===== src/rtl/hazard_ctrl_pkg.sv =====
// Shared pipeline definitions for the hazard controller: FSM states, M-field bit positions, x0 index.
// Latency: n/a (types, constants and a pure combinational helper only).
// Backpressure: n/a.
package hazard_ctrl_pkg;

  typedef enum logic {
    RUN   = 1'b0,
    STALL = 1'b1
  } state_t;

  // Bit positions inside the 3-bit M control group carried in ID/EX
  localparam int M_BRANCH   = 2;
  localparam int M_MEMREAD  = 1;
  localparam int M_MEMWRITE = 0;

  // x0 is hard-wired zero, so a load targeting it can never create a dependency
  localparam logic [4:0] REG_X0 = 5'd0;

  // Load-use dependency between the load in ID/EX and the instruction in IF/ID
  function automatic logic load_use_hazard(input logic       mem_read,
                                           input logic [4:0] rd,
                                           input logic [4:0] rs1,
                                           input logic [4:0] rs2);
    return mem_read && (rd != REG_X0) && ((rd == rs1) || (rd == rs2));
  endfunction

endpackage


===== src/rtl/hazard_ctrl_sat_counter.sv =====
// Saturating event counter: counts cycles with inc high, sticks at all-ones instead of wrapping.
// Latency: count reflects an inc one clock after it is sampled.
// Backpressure: none; inc is accepted every cycle.
module sat_counter #(
  parameter int CNT_W = 32
) (
  input  logic             clk,
  input  logic             reset_n,
  input  logic             inc,
  output logic [CNT_W-1:0] count
);

  localparam logic [CNT_W-1:0] ONE = {{(CNT_W-1){1'b0}}, 1'b1};

  // Synchronous clear, then increment unless already pinned at the maximum
  always_ff @(posedge clk) begin
    if (!reset_n) begin
      count <= '0;
    end else if (inc && (count != '1)) begin
      count <= count + ONE;
    end
  end

endmodule


===== src/rtl/hazard_ctrl.sv =====
// Pipeline hazard controller: load-use stalls (STALL_CYCLES bubbles) and taken-branch flushes, with statistics.
// Latency: control outputs are combinational from state and current inputs; counters update one clock later.
// Backpressure: stalls the front end by dropping PCWrite/IFIDWrite; a taken branch always overrides a stall.
module hazard_ctrl
  import hazard_ctrl_pkg::*;
#(
  parameter int STALL_CYCLES = 1,
  parameter int CNT_W        = 32
) (
  input  logic             clk,
  input  logic             reset_n,
  input  logic [4:0]       IFID_RS1,
  input  logic [4:0]       IFID_RS2,
  input  logic [4:0]       IDEX_RD,
  input  logic [2:0]       IDEX_M,
  input  logic             Branch_Taken,
  output logic             PCWrite,
  output logic             IFIDWrite,
  output logic             IFID_Flush,
  output logic             IDEX_Bubble,
  output logic             EXMEM_Flush,
  output logic [CNT_W-1:0] StallCount,
  output logic [CNT_W-1:0] FlushCount
);

  // Remaining stall cycles after the one that detected the hazard
  localparam logic [1:0] REM_INIT = 2'(STALL_CYCLES - 1);

  state_t     state, state_nxt;
  logic [1:0] rem, rem_nxt;
  logic       hz;
  logic       stall_inc;
  logic       flush_inc;

  // Only MemRead matters here; Branch and MemWrite are resolved elsewhere in the pipe
  logic unused_m;
  assign unused_m = IDEX_M[M_BRANCH] ^ IDEX_M[M_MEMWRITE];

  assign hz = load_use_hazard(IDEX_M[M_MEMREAD], IDEX_RD, IFID_RS1, IFID_RS2);

  // Next state and all control outputs; branch beats stall, reset beats everything
  always_comb begin
    state_nxt   = state;
    rem_nxt     = rem;
    PCWrite     = 1'b1;
    IFIDWrite   = 1'b1;
    IFID_Flush  = 1'b0;
    IDEX_Bubble = 1'b0;
    EXMEM_Flush = 1'b0;
    stall_inc   = 1'b0;
    flush_inc   = 1'b0;

    case (state)
      RUN: begin
        if (hz) begin
          PCWrite     = 1'b0;
          IFIDWrite   = 1'b0;
          IDEX_Bubble = 1'b1;
          stall_inc   = 1'b1;
          if (STALL_CYCLES > 1) begin
            state_nxt = STALL;
            rem_nxt   = REM_INIT;
          end
        end
      end
      STALL: begin
        // hz is deliberately ignored here: the front end is frozen anyway
        PCWrite     = 1'b0;
        IFIDWrite   = 1'b0;
        IDEX_Bubble = 1'b1;
        stall_inc   = 1'b1;
        if (rem <= 2'd1) begin
          state_nxt = RUN;
          rem_nxt   = 2'd0;
        end else begin
          rem_nxt = rem - 2'd1;
        end
      end
      default: begin
        state_nxt = RUN;
        rem_nxt   = 2'd0;
      end
    endcase

    // A taken branch squashes the wrong-path work and aborts any stall in progress
    if (Branch_Taken) begin
      PCWrite     = 1'b1;
      IFIDWrite   = 1'b1;
      IFID_Flush  = 1'b1;
      IDEX_Bubble = 1'b1;
      EXMEM_Flush = 1'b1;
      stall_inc   = 1'b0;
      flush_inc   = 1'b1;
      state_nxt   = RUN;
      rem_nxt     = 2'd0;
    end

    // Held in reset the pipe free-runs regardless of what the stage registers hold
    if (!reset_n) begin
      PCWrite     = 1'b1;
      IFIDWrite   = 1'b1;
      IFID_Flush  = 1'b0;
      IDEX_Bubble = 1'b0;
      EXMEM_Flush = 1'b0;
      stall_inc   = 1'b0;
      flush_inc   = 1'b0;
      state_nxt   = RUN;
      rem_nxt     = 2'd0;
    end
  end

  // State register with synchronous active-low reset
  always_ff @(posedge clk) begin
    if (!reset_n) begin
      state <= RUN;
      rem   <= 2'd0;
    end else begin
      state <= state_nxt;
      rem   <= rem_nxt;
    end
  end

  sat_counter #(.CNT_W(CNT_W)) u_stall_cnt (
    .clk     (clk),
    .reset_n (reset_n),
    .inc     (stall_inc),
    .count   (StallCount)
  );

  sat_counter #(.CNT_W(CNT_W)) u_flush_cnt (
    .clk     (clk),
    .reset_n (reset_n),
    .inc     (flush_inc),
    .count   (FlushCount)
  );

endmodule


===== config.mk =====
export PLATFORM = ihp-sg13g2
export DESIGN_NAME = hazard_ctrl
export DESIGN_NICKNAME = d
export VERILOG_FILES = /design/src/rtl/hazard_ctrl_pkg.sv /design/src/rtl/hazard_ctrl_sat_counter.sv /design/src/rtl/hazard_ctrl.sv
export SDC_FILE = /design/constraint.sdc
export NUM_CORES = 1
export LEC_CHECK = 0
export BUFFER_PORTS_ARGS = -buffer_cell sg13g2_buf_1
export CORE_MARGIN = 24
export CORE_UTILIZATION = 49
export DETAILED_ROUTE_END_ITERATION = 10
export PLACE_DENSITY = 0.84
export SLEW_MARGIN = 20
export SYNTH_ARGS = -nofsm -noshare
export SYNTH_HDL_FRONTEND = slang
export SYNTH_HIERARCHICAL = 1
export SYNTH_SLANG_ARGS = --single-unit

===== constraint.sdc =====
create_clock -name clk -period 2 [get_ports clk]
set_input_delay 0.1 -clock clk [delete_from_list [all_inputs] [get_ports clk]]
set_output_delay 0.1 -clock clk [all_outputs]
set_load 0.05 [all_outputs]

* Word-level counts from Yosys, hierarchy flattened
Cells that the tools add are included.
Widths: inputs -> output; s select.
** Word-level totals
- Output and inout bits :: 69
- Register bits after elaboration :: 67
- Logic and storage cells :: 36
** Operators by class
- Order comparisons :: 1
- Add/sub/neg operators :: 3
- Bitwise logic cells :: 2
- Multiplexer cells :: 14
- Equality and inequality tests :: 4
- Reduce and logical (&&, ||, !) cells :: 8
** Operator list (count)
- $add 32x1->32 const B :: 2
- $ne 32x32->1 const B :: 2
- $mux 1 :: 11
- $eq 5x5->1 :: 2
- $reduce_bool 5->1 :: 1
- $logic_and 1x1->1 :: 4
- $pmux 1 s2 :: 2
- $reduce_or 3->1 :: 1
- $le 2x1->1 const B :: 1
- $mux 2 :: 1
- $not 1->1 :: 2
- $reduce_or 2->1 :: 1
- $sub 2x1->2 const B :: 1
- $logic_or 1x1->1 :: 1

* Longest topological paths before layout
Gate-level depths: netlist of the first run.
- Depth in word-level cells :: 8
- Depth in mapped cells :: 11
- Depth with buffers taken out :: 10

* Hierarchy
Netlist of the first run, hierarchy kept.
** Modules (own cells, without submodules)
- sat_counter :: times used 2, cells each 187, area an instance 3104.4 µm²
- hazard_ctrl :: times used 1, cells each 40, area an instance 538.8 µm²

* Worst setup path before layout of the first run
OpenSTA, ideal clock, no wires.
- Path kind :: input-to-reg
- From :: input IDEX_RD[2]
- To :: register u_stall_cnt.count[13]
- Slack :: 0.257 ns
- Stages :: 11
- Path buffers :: 1
- Arrival time :: 1.616 ns
- Path through :: xor2_1 nor3_2 a22oi_1 o21ai_1 and2_1 nand2_1 nor4_2 o21ai_1 buf_4 nand3b_1 a21oi_1
** Between the ends
- Cells in the longest elaborated chain, start to end :: 8
- Elaborated cells on any way between the ends :: 11
** RTL lines
- from (decl) :: RTL line hazard_ctrl.sv:14 : input logic [4:0] IDEX_RD,
- $eq 5x5->1 or $reduce_bool 5->1 (tied branches) :: RTL line hazard_ctrl_pkg.sv:24 : return mem_read && (rd != REG_X0) && ((rd == rs1) || (rd == rs2));
- $logic_or 1x1->1 or $logic_and 1x1->1 (tied branches) :: RTL line hazard_ctrl_pkg.sv:24
- $logic_and 1x1->1 (*) :: RTL line hazard_ctrl_pkg.sv:24
- $mux 1 (*) :: RTL line hazard_ctrl.sv:55 : if (hz) begin
- $pmux 1 s2 (*) :: RTL line hazard_ctrl.sv:53 : case (state)
- $mux 1 (*) :: RTL line hazard_ctrl.sv:86 : if (Branch_Taken) begin
- $mux 1 (*) :: RTL line hazard_ctrl.sv:99 : if (!reset_n) begin
- net stall_inc :: RTL line hazard_ctrl.sv:32 : logic stall_inc;
- $logic_and 1x1->1 (*) :: RTL line hazard_ctrl_sat_counter.sv:19 : end else if (inc && (count != '1)) begin
- to (signal assigned) :: RTL line hazard_ctrl_sat_counter.sv:20 : count <= count + ONE;
- to (decl) :: RTL line hazard_ctrl_sat_counter.sv:10 : output logic [CNT_W-1:0] count
The timed path passes the listed nets; every way through them passes the cells marked *.
A chain may end at the register's enable or synchronous reset.

* Worst setup path in the final report of the first run
- From :: register u_stall_cnt.count[26]
- To :: register u_stall_cnt.count[3]
** Between the ends
- Cells in the longest elaborated chain, start to end :: 2
** RTL lines (RTL line)
- $ne 32x32->1 :: hazard_ctrl_sat_counter.sv:19
- $logic_and 1x1->1 :: hazard_ctrl_sat_counter.sv:19
No other way between the ends.

==> results.txt, run 1 <==
Required time of the critical path = 2.19 ns
Detailed placement HPWL = 10.9 mm
Area grow syn2layout = 24.0%
FP Rows = 30
CP most frequent cell = nand4_1
CP peak stage delay = 0.37 ns
Final period util = 0.826
CTS hold repair buffers = 0
Core area = 13300 um2
Setup crit start = u_stall_cnt/count[26]
Yosys warnings = 5
Post-synthesis cell type count = 30
Headroom to the max-slew limit = 0.856
Share of layout cells above drive strength 1 = 0.0678
Crit-path cells = and4_2 -> nand4_1 -> nor2_1 -> nand4_1 -> o21ai_1
Max Clock Skew = 0.00487 ns
R2r worst-path depth = 5
CTS Buf Count = 17
Clock-pin slew on the worst setup and hold paths = 0.03 ns
CTS tree = done
Hold crit path type = in -> reg
Initial Util = 0.508
Leak = 339 nW
PortBufs = 87
Final core utilization = 0.630
First-pass GRT wire length = 21.3 mm
Final Total Pwr = 0.00291 W
Simple-gate share of the synthesized area = 0.297
Placed cell areas = 7900 um2
Clk pwr share = 0.348
Largest family of logic cells by synthesized area = simple AND/OR/NAND/NOR gates
Pwr/cell area = 348 nW/um2
Failing checks = max-fanout violations
Post-Syn Area = 6750 um2
Slew Viols, Final = 0
End point of the critical path = u_stall_cnt/count[3]
Avg Cell Area, Syn = 16.3 um2
Fin Hold WS = 0.0171 ns
Max VDD drop = 6660 uV
Commonest non-fill, non-tap cell in the layout = buf_1
DR iter-0 viols = 185
Diodes inserted = 0
CP bufs+invs = 0
Outcome = complete, but fails checks
Die ar. = 27300 um2
Yosys reg bits = 67
R2R Path End = u_stall_cnt/count[3]
Largest net degree at the start of global routing = 17
Root buffer cell = buf_4
Compound-gate portion of the synthesized area = 0.119
Final setup viols = 0
PostCTS Resize Cnt = 0
Setup crit start kind = flip-flop
WP depth = 5
Worst-Skew Late Latency = 0.33 ns
Die Width = 165 um
Drt first pass iters = 4
R2r setup slk = 0.35 ns
Part of the Yosys area used for sequential elements = 0.486
MaxCap Viol Count = 0
TritonCTS Sinks = 67
Minimum clock period = 1.65 ns
Critical path arrival = 1.84 ns
Least-Margin Pin Slew = 0.360 ns
Post-route cell area = 8360 um2
Vias in the first global route = 3359
Via-to-Cell Ratio = 5.64
Power share of the combinational group = 0.029
Final wirelength = 13.6 mm
# IOs = 90
Die Y = 165 um
CP Capture Type = flip-flop
Mux cell area share after synthesis = 0.00538
Unrepaired setup endpoints after global routing = no
WL/cell = 22.5 um
Delay-heaviest family, CP = simple AND/OR/NAND/NOR gates
Total track usage = 0.0692
Remaining DRCs = 0
Num tapcells = 0
Internal Power = 0.00246 W
Post-route ant nets = 0
CP Max Fanout = 8
Commonest cells after routing, fill and taps aside = 109 x buf_1, 67 x dfrbpq_1, 67 x tiehi
Post-CTS setup buffer count = 0
Sequential share of power = 0.624
Max-fanout violation count = 1
Psw = 0.000455 W
Mapped Cells = 414
Kind of critical path = reg -> reg
Clock H-tree levels = 4
Vias post-DR = 3411
Initial antenna violation count = 0
Slowest cell on crit path = nor2_1
Fin Setup TNS = 0 ns
Final Hold Viols = 0
Grt total ovfl = 0
Max Freq = 606 MHz
Routability cong. = 0.587
Fin nets = 615
Sw Share = 0.156
Clock Tree Buf Depth = 2
Worst r2r src = u_stall_cnt/count[26]
Post-synthesis xor/xnor area fraction = 0.0602
-- cell type report --
type / count / area (um2)
tie: 67 / 486
clock buffer: 17 / 392
timing repair buffer: 109 / 791
clock inverter: 13 / 70.8
sequential: 67 / 3280
inverter: 17 / 92.5
multi-input combinational: 315 / 3250
fill: 714 / 4920
-- cell families (layout without fill, tap and decap cells) --
family	after synthesis	after routing
AND/OR/NAND/NOR	198	198
buffers and inverters	29	156
AO/OA/AOI/OAI	87	87
multiplexers	2	2
flip-flops	67	67
other	3	67
XOR/XNOR	28	28
-- power groups by stage --
stage	Clock, W	Combinational [W]	Sequential, W
2_1_floorplan	0	0.0000497	0.00184
3_3_place_gp	0	0.0000783	0.00184
3_5_place_dp	0	0.0000808	0.00184
4_1_cts	0.00103	0.0000811	0.00182
5_1_grt	0.00110	0.0000937	0.00182
6_report	0.00101	0.0000831	0.00182
-- metrics by stage --
stage          setup slack, ns  cells
2_1_floorplan            0.257    478
3_5_place_dp            0.0749    575
5_1_grt                  0.202    605
3_3_place_gp             0.146    575
4_1_cts                  0.383    605
6_report                 0.349    605
-- per-layer routing --
layer	wire, um	GRT usage	up-vias
Metal1	-	-	1828
Metal2	7540	0.187	1495
Metal3	5740	0.0997	88
Metal4	348	0	0
Metal5	0	0	-
-- sequential cells by signal, summed over array words and instances, names as in the netlist --
name / flops
u_flush_cnt/count: 32
u_stall_cnt/count: 32
rem: 2
state: 1
-- cell usage after synthesis --
cell type / count / area, um2
dfrbpq_1: 67 / 3280
o21ai_1: 47 / 426
a21oi_1: 37 / 336
nor2_1: 32 / 232
nand2_1: 24 / 174
nand4_1: 24 / 261
nand3_1: 22 / 200
and2_1: 21 / 191
xor2_1: 18 / 261
inv_1: 17 / 92.5
or3_2: 14 / 203
and3_1: 11 / 140
buf_1: 10 / 72.6
or3_1: 10 / 127
xnor2_1: 10 / 145
nand2b_1: 8 / 72.6
nor3_1: 6 / 54.4
nor2b_1: 5 / 45.4
and4_2: 4 / 65.3
nand3b_1: 4 / 50.8
nor3_2: 4 / 65.3
or2_1: 4 / 36.3
tiehi: 3 / 21.8
a221oi_1: 2 / 29.0
and4_1: 2 / 29.0
buf_4: 2 / 29.0
mux2_1: 2 / 36.3
nor4_2: 2 / 43.5
a22oi_1: 1 / 10.8
or4_1: 1 / 14.5
-- tightest hold or removal path, delay by kind of cell --
kind                   cells  cell delay (ns)
and+or+nand+nor            2             0.13
buffers and inverters      1             0.08
-- worst min path at each step --
stage,from,endpoint,slack (ns),depth (start not counted)
3_5_place_dp,rem[1],rem[1],0.27,1
5_1_grt,Branch_Taken,state,0.02,3
6_report,Branch_Taken,state,0.02,3
4_1_cts,Branch_Taken,state,0.007,3
3_3_place_gp,rem[1],rem[1],0.27,1
2_1_floorplan,reset_n,rem[0],0.20,2
No activity file was read; power rests on OpenSTA's default activity.
==> run 2: changes to the inputs <==
--- a/config.mk
+++ b/config.mk
@@ -5,11 +5,12 @@
 export SDC_FILE = /design/constraint.sdc
 export NUM_CORES = 1
 export LEC_CHECK = 0
+export ABC_AREA = 1
 export BUFFER_PORTS_ARGS = -buffer_cell sg13g2_buf_1
 export CORE_MARGIN = 24
 export CORE_UTILIZATION = 49
 export DETAILED_ROUTE_END_ITERATION = 10
-export PLACE_DENSITY = 0.84
+export PLACE_DENSITY = 0.82
 export SLEW_MARGIN = 20
 export SYNTH_ARGS = -nofsm -noshare
 export SYNTH_HDL_FRONTEND = slang
==> constraint.sdc (replaced) <==
create_clock -name clk -period 1.6 [get_ports clk]
set_input_delay 0.08 -clock clk [delete_from_list [all_inputs] [get_ports clk]]
set_output_delay 0.08 -clock clk [all_outputs]
set_load 0.05 [all_outputs]
==> results.txt, run 2 <==
First-pass GRT wire length = 29.2 mm
Final Total Pwr = 0.00400 W
Most common cell in the synthesized netlist = nand2_1
Final wirelength = 18.9 mm
Slowest cell on crit path = dfrbpq_2
Required time of the critical path = 1.80 ns
Slew Viols, Final = 0
Headroom to the max-slew limit = 0.899
Avg Cell Area, Syn = 13.2 um2
Clock H-tree levels = 4
Initial antenna violation count = 0
Final period util = 1.37
Worst setup margin = -0.593 ns
DR iter-0 viols = 259
Via-to-Cell Ratio = 5.24
Root buffer cell = buf_4
Minimum clock period = 2.19 ns
Die ar. = 30300 um2
Crit-path cells = nand2_2 -> nor3_2 -> nand4_1 -> nor3_2 -> nand4_1 -> nor3_2 -> nand4_1 -> nor3_2 -> nand4_1 -> buf_4 -> buf_16 -> buf_8 -> nand3_1 -> nand2_1 -> nor2_1
Post-synthesis cell type count = 26
Synth cell count leaders = 116 x nand2_1, 108 x nor2_1, 67 x dfrbpq_1
Die Y = 174 um
Hold crit path type = in -> reg
Remaining DRCs = 0
CTS Buf Count = 17
Post-Syn Area = 7810 um2
Total track usage = 0.0811
Share of layout cells above drive strength 1 = 0.194
Synth area leader = dfrbpq_1
Fin cells = 902
Num tapcells = 0
# IOs = 90
Clock-pin slew on the worst setup and hold paths = 0.03 ns
Top cells by area, synth = dfrbpq_1 42%, nand2_1 11%, nor2_1 10%
Fin nets = 910
Setup crit start kind = flip-flop
Top Registers = u_flush_cnt/count: 32 flops, u_stall_cnt/count: 32 flops, rem: 2 flops
WL/cell = 21.0 um
Fin Hold WS = 0.0840 ns
Unrepaired setup endpoints after global routing = yes
Largest net degree at the start of global routing = 17
Diodes inserted = 0
Worst-Skew Late Latency = 0.33 ns
Least-Margin Pin Slew = 0.254 ns
Part of the Yosys area used for sequential elements = 0.421
Kind of critical path = reg -> reg
Ys flop type = dfrbpq_1
Routability cong. = 0.546
PortBufs = 87
CTS tree = done
Max Freq = 456 MHz
Drt first pass iters = 5
Hold_sp = reset_n
Mapped Cells = 590
Commonest cells after routing, fill and taps aside = 211 x buf_1, 89 x nand2_1, 74 x inv_1
Initial Util = 0.513
Placed cells = 824
Max Clock Skew = 0.00494 ns
Yosys warnings = 5
FP Rows = 32
Die Width = 174 um
Critical path arrival = 2.40 ns
Vias post-DR = 4729
Pwr/cell area = 365 nW/um2
Yosys reg bits = 67
Area grow syn2layout = 40.5%
Max-fanout violation count = 1
Synth top area share = 0.421
Post-route ant nets = 0
Layout filler cell count = 702
CP Max Fanout = 7
Detailed placement HPWL = 13.5 mm
Outcome = complete, but fails checks
Final Hold Viols = 0
CP peak stage delay = 0.19 ns
MaxCap Viol Count = 0
Commonest non-fill, non-tap cell in the layout = buf_1
Setup crit start = u_stall_cnt/count[1]
Max VDD drop = 8770 uV
Vias in the first global route = 4525
Clock Tree Buf Depth = 2
TritonCTS Sinks = 67
Worst r2r src = u_stall_cnt/count[1]
Failing checks = max-fanout violations, negative setup slack
Core area = 15200 um2
CP Capture Type = flip-flop
Grt total ovfl = 0
Leak = 335 nW
Final setup viols = 64
-- run 2: cell count changes after synthesis, sizes merged, moves of 11 or more --
cell / delta
nand2: +99
nor2: +80
inv: +52
nand3: +38
o21ai: -36
xnor2: +29
or3: -24
and2: -19
buf: +14
xor2: -13
a21oi: -12
nand4: -12
and3: -11
-- run 2: kinds of logic after synthesis --
logic type,after synthesis,synth area share
flip-flops,67,0.421
buffers and inverters,95,0.0895
AO/OA/AOI/OAI,36,0.0418
XOR/XNOR,44,0.0818
AND/OR/NAND/NOR,345,0.364
other,3,0.00279
-- run 2: layout make-up --
cell class	count	area [um2]	area share
tie cells	67	486	0.0443
multi-input cells	425	4170	0.380
flip-flops and latches	67	3300	0.301
inverters	69	397	0.0362
clock buffers	19	406	0.0371
clock inverters	13	70.8	0.00645
repair buffers	242	2140	0.195
-- run 2: where the power goes --
| part | switching (W) | internal, W |
|---|---|---|
| Sequential | 0.0000204 | 0.00232 |
| Clock | 0.000506 | 0.000791 |
| Combinational | 0.000244 | 0.000119 |
| Total | 0.000771 | 0.00323 |
-- run 2: stage by stage --
step / TNS [ns] / utilization / area, um2 / setup WS, ns
2_1_floorplan: -42.01 / - / 8380 / -0.680
3_3_place_gp: -16.59 / 0.635 / 9660 / -0.383
3_5_place_dp: -23.05 / 0.635 / 9660 / -0.513
4_1_cts: -22.15 / 0.705 / 10700 / -0.457
5_1_grt: -40.39 / 0.721 / 11000 / -0.701
6_report: -31.62 / 0.721 / 11000 / -0.593
-- run 2: worst paths after layout --
kind,to,slack (ns),cells past startpoint
setup reg to reg,u_stall_cnt/count[8],-0.59,15
hold / removal,rem[0],0.08,4
setup / recovery,u_stall_cnt/count[8],-0.59,15
hold reg to reg,rem[0],0.30,2
-- run 2: layer usage --
metal / up-vias / GRT usage / routed length [um]
Metal1: 2454 / - / -
Metal2: 2100 / 0.221 / 10600
Metal3: 175 / 0.115 / 7350
Metal4: 0 / 0.000436 / 933
Metal5: - / 0 / 0
-- run 2: worst max-delay path: cells and delay by family, from the launching register on --
kind / cells / cell delay [ns]
DFF: 1 / 0.19
buffers and inverters: 3 / 0.31
and+or+nand+nor: 12 / 1.56
-- run 2: timing repair --
| action | 4_1_cts | 5_1_grt |
|---|---|---|
| setup endpoints to repair | 64 | 64 |
| hold buffers | 1 | 0 |
| pin swaps | 21 | 33 |
| setup buffers | 41 | 8 |
| gates resized for setup | 63 | 37 |
| endpoints found under the hold margin | 3 | 0 |
==> run 3: changes to the inputs <==
==> constraint.sdc (replaced) <==
create_clock -name clk -period 2.2 [get_ports clk]
set_input_delay 0.11 -clock clk [delete_from_list [all_inputs] [get_ports clk]]
set_output_delay 0.11 -clock clk [all_outputs]
set_load 0.05 [all_outputs]
==> results.txt, run 3 (synthesized netlist as in run 2, its figures left out) <==
Sequential share of power = 0.596
Least-Margin Pin Slew = 0.251 ns
FP Rows = 32
Setup crit start kind = flip-flop
Hold crit path type = in -> reg
First-pass GRT wire length = 25.1 mm
R2r worst-path depth = 15
Metal2 Track Usage GR = 0.182
Clock Tree Buf Depth = 2
Die Y = 174 um
Grt total ovfl = 0
Vias post-DR = 4256
Final wirelength = 16.0 mm
Post-route ant nets = 0
Power share of the combinational group = 0.076
Diodes inserted = 0
Fin nets = 819
Final setup viols = 0
PortBufs = 87
DR iter-0 viols = 204
Placed cell areas = 9010 um2
Critical path arrival = 2.33 ns
Vias in the first global route = 4038
Commonest non-fill, non-tap cell in the layout = buf_1
MaxCap Viol Count = 0
Worst-Skew Late Latency = 0.33 ns
Max Clock Skew = 0.00502 ns
Kind of critical path = reg -> reg
CTS Buf Count = 17
Routability cong. = 0.556
Remaining DRCs = 0
Placed cells = 762
Die ar. = 30300 um2
# IOs = 90
Drt first pass iters = 5
Max Freq = 472 MHz
Num tapcells = 0
Clock-pin slew on the worst setup and hold paths = 0.03 ns
Area grow syn2layout = 24.3%
CP Capture Type = flip-flop
Initial antenna violation count = 0
GRT Metal3 Usage = 0.104
Clock H-tree levels = 4
Fin cells = 809
Core area = 15200 um2
Post-route cell area = 9700 um2
Final period util = 0.963
Max-fanout violation count = 1
Crit-path cells = inv_2 -> nor3_2 -> nand4_1 -> nor3_2 -> nand4_1 -> nor3_2 -> nand4_1 -> buf_2 -> nor3_2 -> nand4_1 -> buf_4 -> buf_8 -> nand3_1 -> nand2_1 -> nor2_1
Commonest cells after routing, fill and taps aside = 134 x buf_1, 111 x nand2_1, 97 x nor2_1
Slowest cell on crit path = dfrbpq_2
Top Registers = u_flush_cnt/count: 32 flops, u_stall_cnt/count: 32 flops, rem: 2 flops
Required time of the critical path = 2.41 ns
CP peak stage delay = 0.20 ns
Via-to-Cell Ratio = 5.26
Global routing's busiest layer = Metal2
Minimum clock period = 2.12 ns
Largest net degree at the start of global routing = 17
Headroom to the max-slew limit = 0.900
Leak = 381 nW
Initial Util = 0.513
GRT Metal4 Usage = 0.00174
Share of layout cells above drive strength 1 = 0.109
TritonCTS Sinks = 67
Root buffer cell = buf_4
Slew Viols, Final = 0
Clk pwr share = 0.328
Total track usage = 0.0698
CP Max Fanout = 8
Psw = 0.000545 W
Internal Power = 0.00231 W
CTS tree = done
Hold path depth = 4
WL/cell = 19.8 um
Max VDD drop = 5410 uV
Outcome = complete, but fails checks
Sw Share = 0.191
Failing checks = max-fanout violations
Die Width = 174 um
Detailed placement HPWL = 12.6 mm
Pwr/cell area = 295 nW/um2
Final Hold Viols = 0
## run 3: cell count changes in the layout (fill, tap and decap cells not counted)
cell / before / now
a21oi_1: 14 / 24
buf_16: 2 / 0
buf_1: 211 / 134
nor4_1: 4 / 6
nor2_1: 60 / 97
a21oi_2: 11 / 1
nand2_2: 34 / 12
nor4_2: 2 / 0
inv_2: 6 / 5
inv_1: 74 / 75
dlygate4sd3_1: 1 / 0
nor2_2: 52 / 15
nand2_1: 89 / 111
buf_8: 31 / 18
## run 3: cell type report
type / instances / area (um2)
Clock buffer: 17 / 392
Clock inverter: 13 / 70.8
Fill cell: 835 / 5510
Inverter: 69 / 396
Multi-Input combinational cell: 425 / 3880
Sequential cell: 67 / 3300
Tie cell: 67 / 486
Timing Repair Buffer: 151 / 1180
## run 3: worst max-delay path, delay by kind of cell, from the launching register on
family | cells | cell delay (ns)
simple gates | 11 | 1.40
buf+inv | 4 | 0.41
flops | 1 | 0.20
## run 3: path summary, 6_finish.rpt
path | startpoint | to | slack, ns
max | u_stall_cnt/count[2] | u_stall_cnt/count[6] | 0.08
min | Branch_Taken | rem[1] | 0.02
max reg2reg | u_stall_cnt/count[2] | u_stall_cnt/count[6] | 0.08
min reg2reg | u_stall_cnt/count[31] | u_stall_cnt/count[31] | 0.29
## run 3: per-layer routing
metal | share of wire | wire, um
Metal5 | 0.00019 | 3
Metal3 | 0.42 | 6720
Metal2 | 0.55 | 8730
Metal4 | 0.034 | 544
## run 3: power by group through the flow
| stage | registers (W) | clock network [W] | logic (W) |
|---|---|---|---|
| global placement | 0.00172 | 0 | 0.000208 |
| CTS | 0.00170 | 0.000959 | 0.000216 |
| detailed placement | 0.00172 | 0 | 0.000215 |
| floorplan | 0.00176 | 0 | 0.000118 |
| finish | 0.00170 | 0.000937 | 0.000219 |
| global route | 0.00170 | 0.00101 | 0.000243 |
## run 3: per-stage QoR
| step | setup WS (ns) | total power (W) | hold WS (ns) | TNS (ns) | utilization |
|---|---|---|---|---|---|
| CTS | 0.0309 | 0.00288 | 0.000883 | 0 | 0.623 |
| finish | 0.0812 | 0.00286 | 0.0170 | 0 | 0.638 |
| detailed placement | 0.0149 | 0.00194 | 0.281 | 0 | 0.592 |
| floorplan | -0.0804 | 0.00188 | 0.233 | -3.87 | - |
| global placement | 0.142 | 0.00193 | 0.276 | 0 | 0.592 |
| global route | -0.0890 | 0.00296 | 0.00894 | -1.95 | 0.638 |
## run 3: repair_timing
| item | in CTS | in global routing |
|---|---|---|
| setup buffers | 1 | 16 |
| resized for setup | 0 | 25 |
| setup endpoints to repair | 1 | 55 |
| hold buffers | 0 | 0 |
| pin swaps | 0 | 10 |
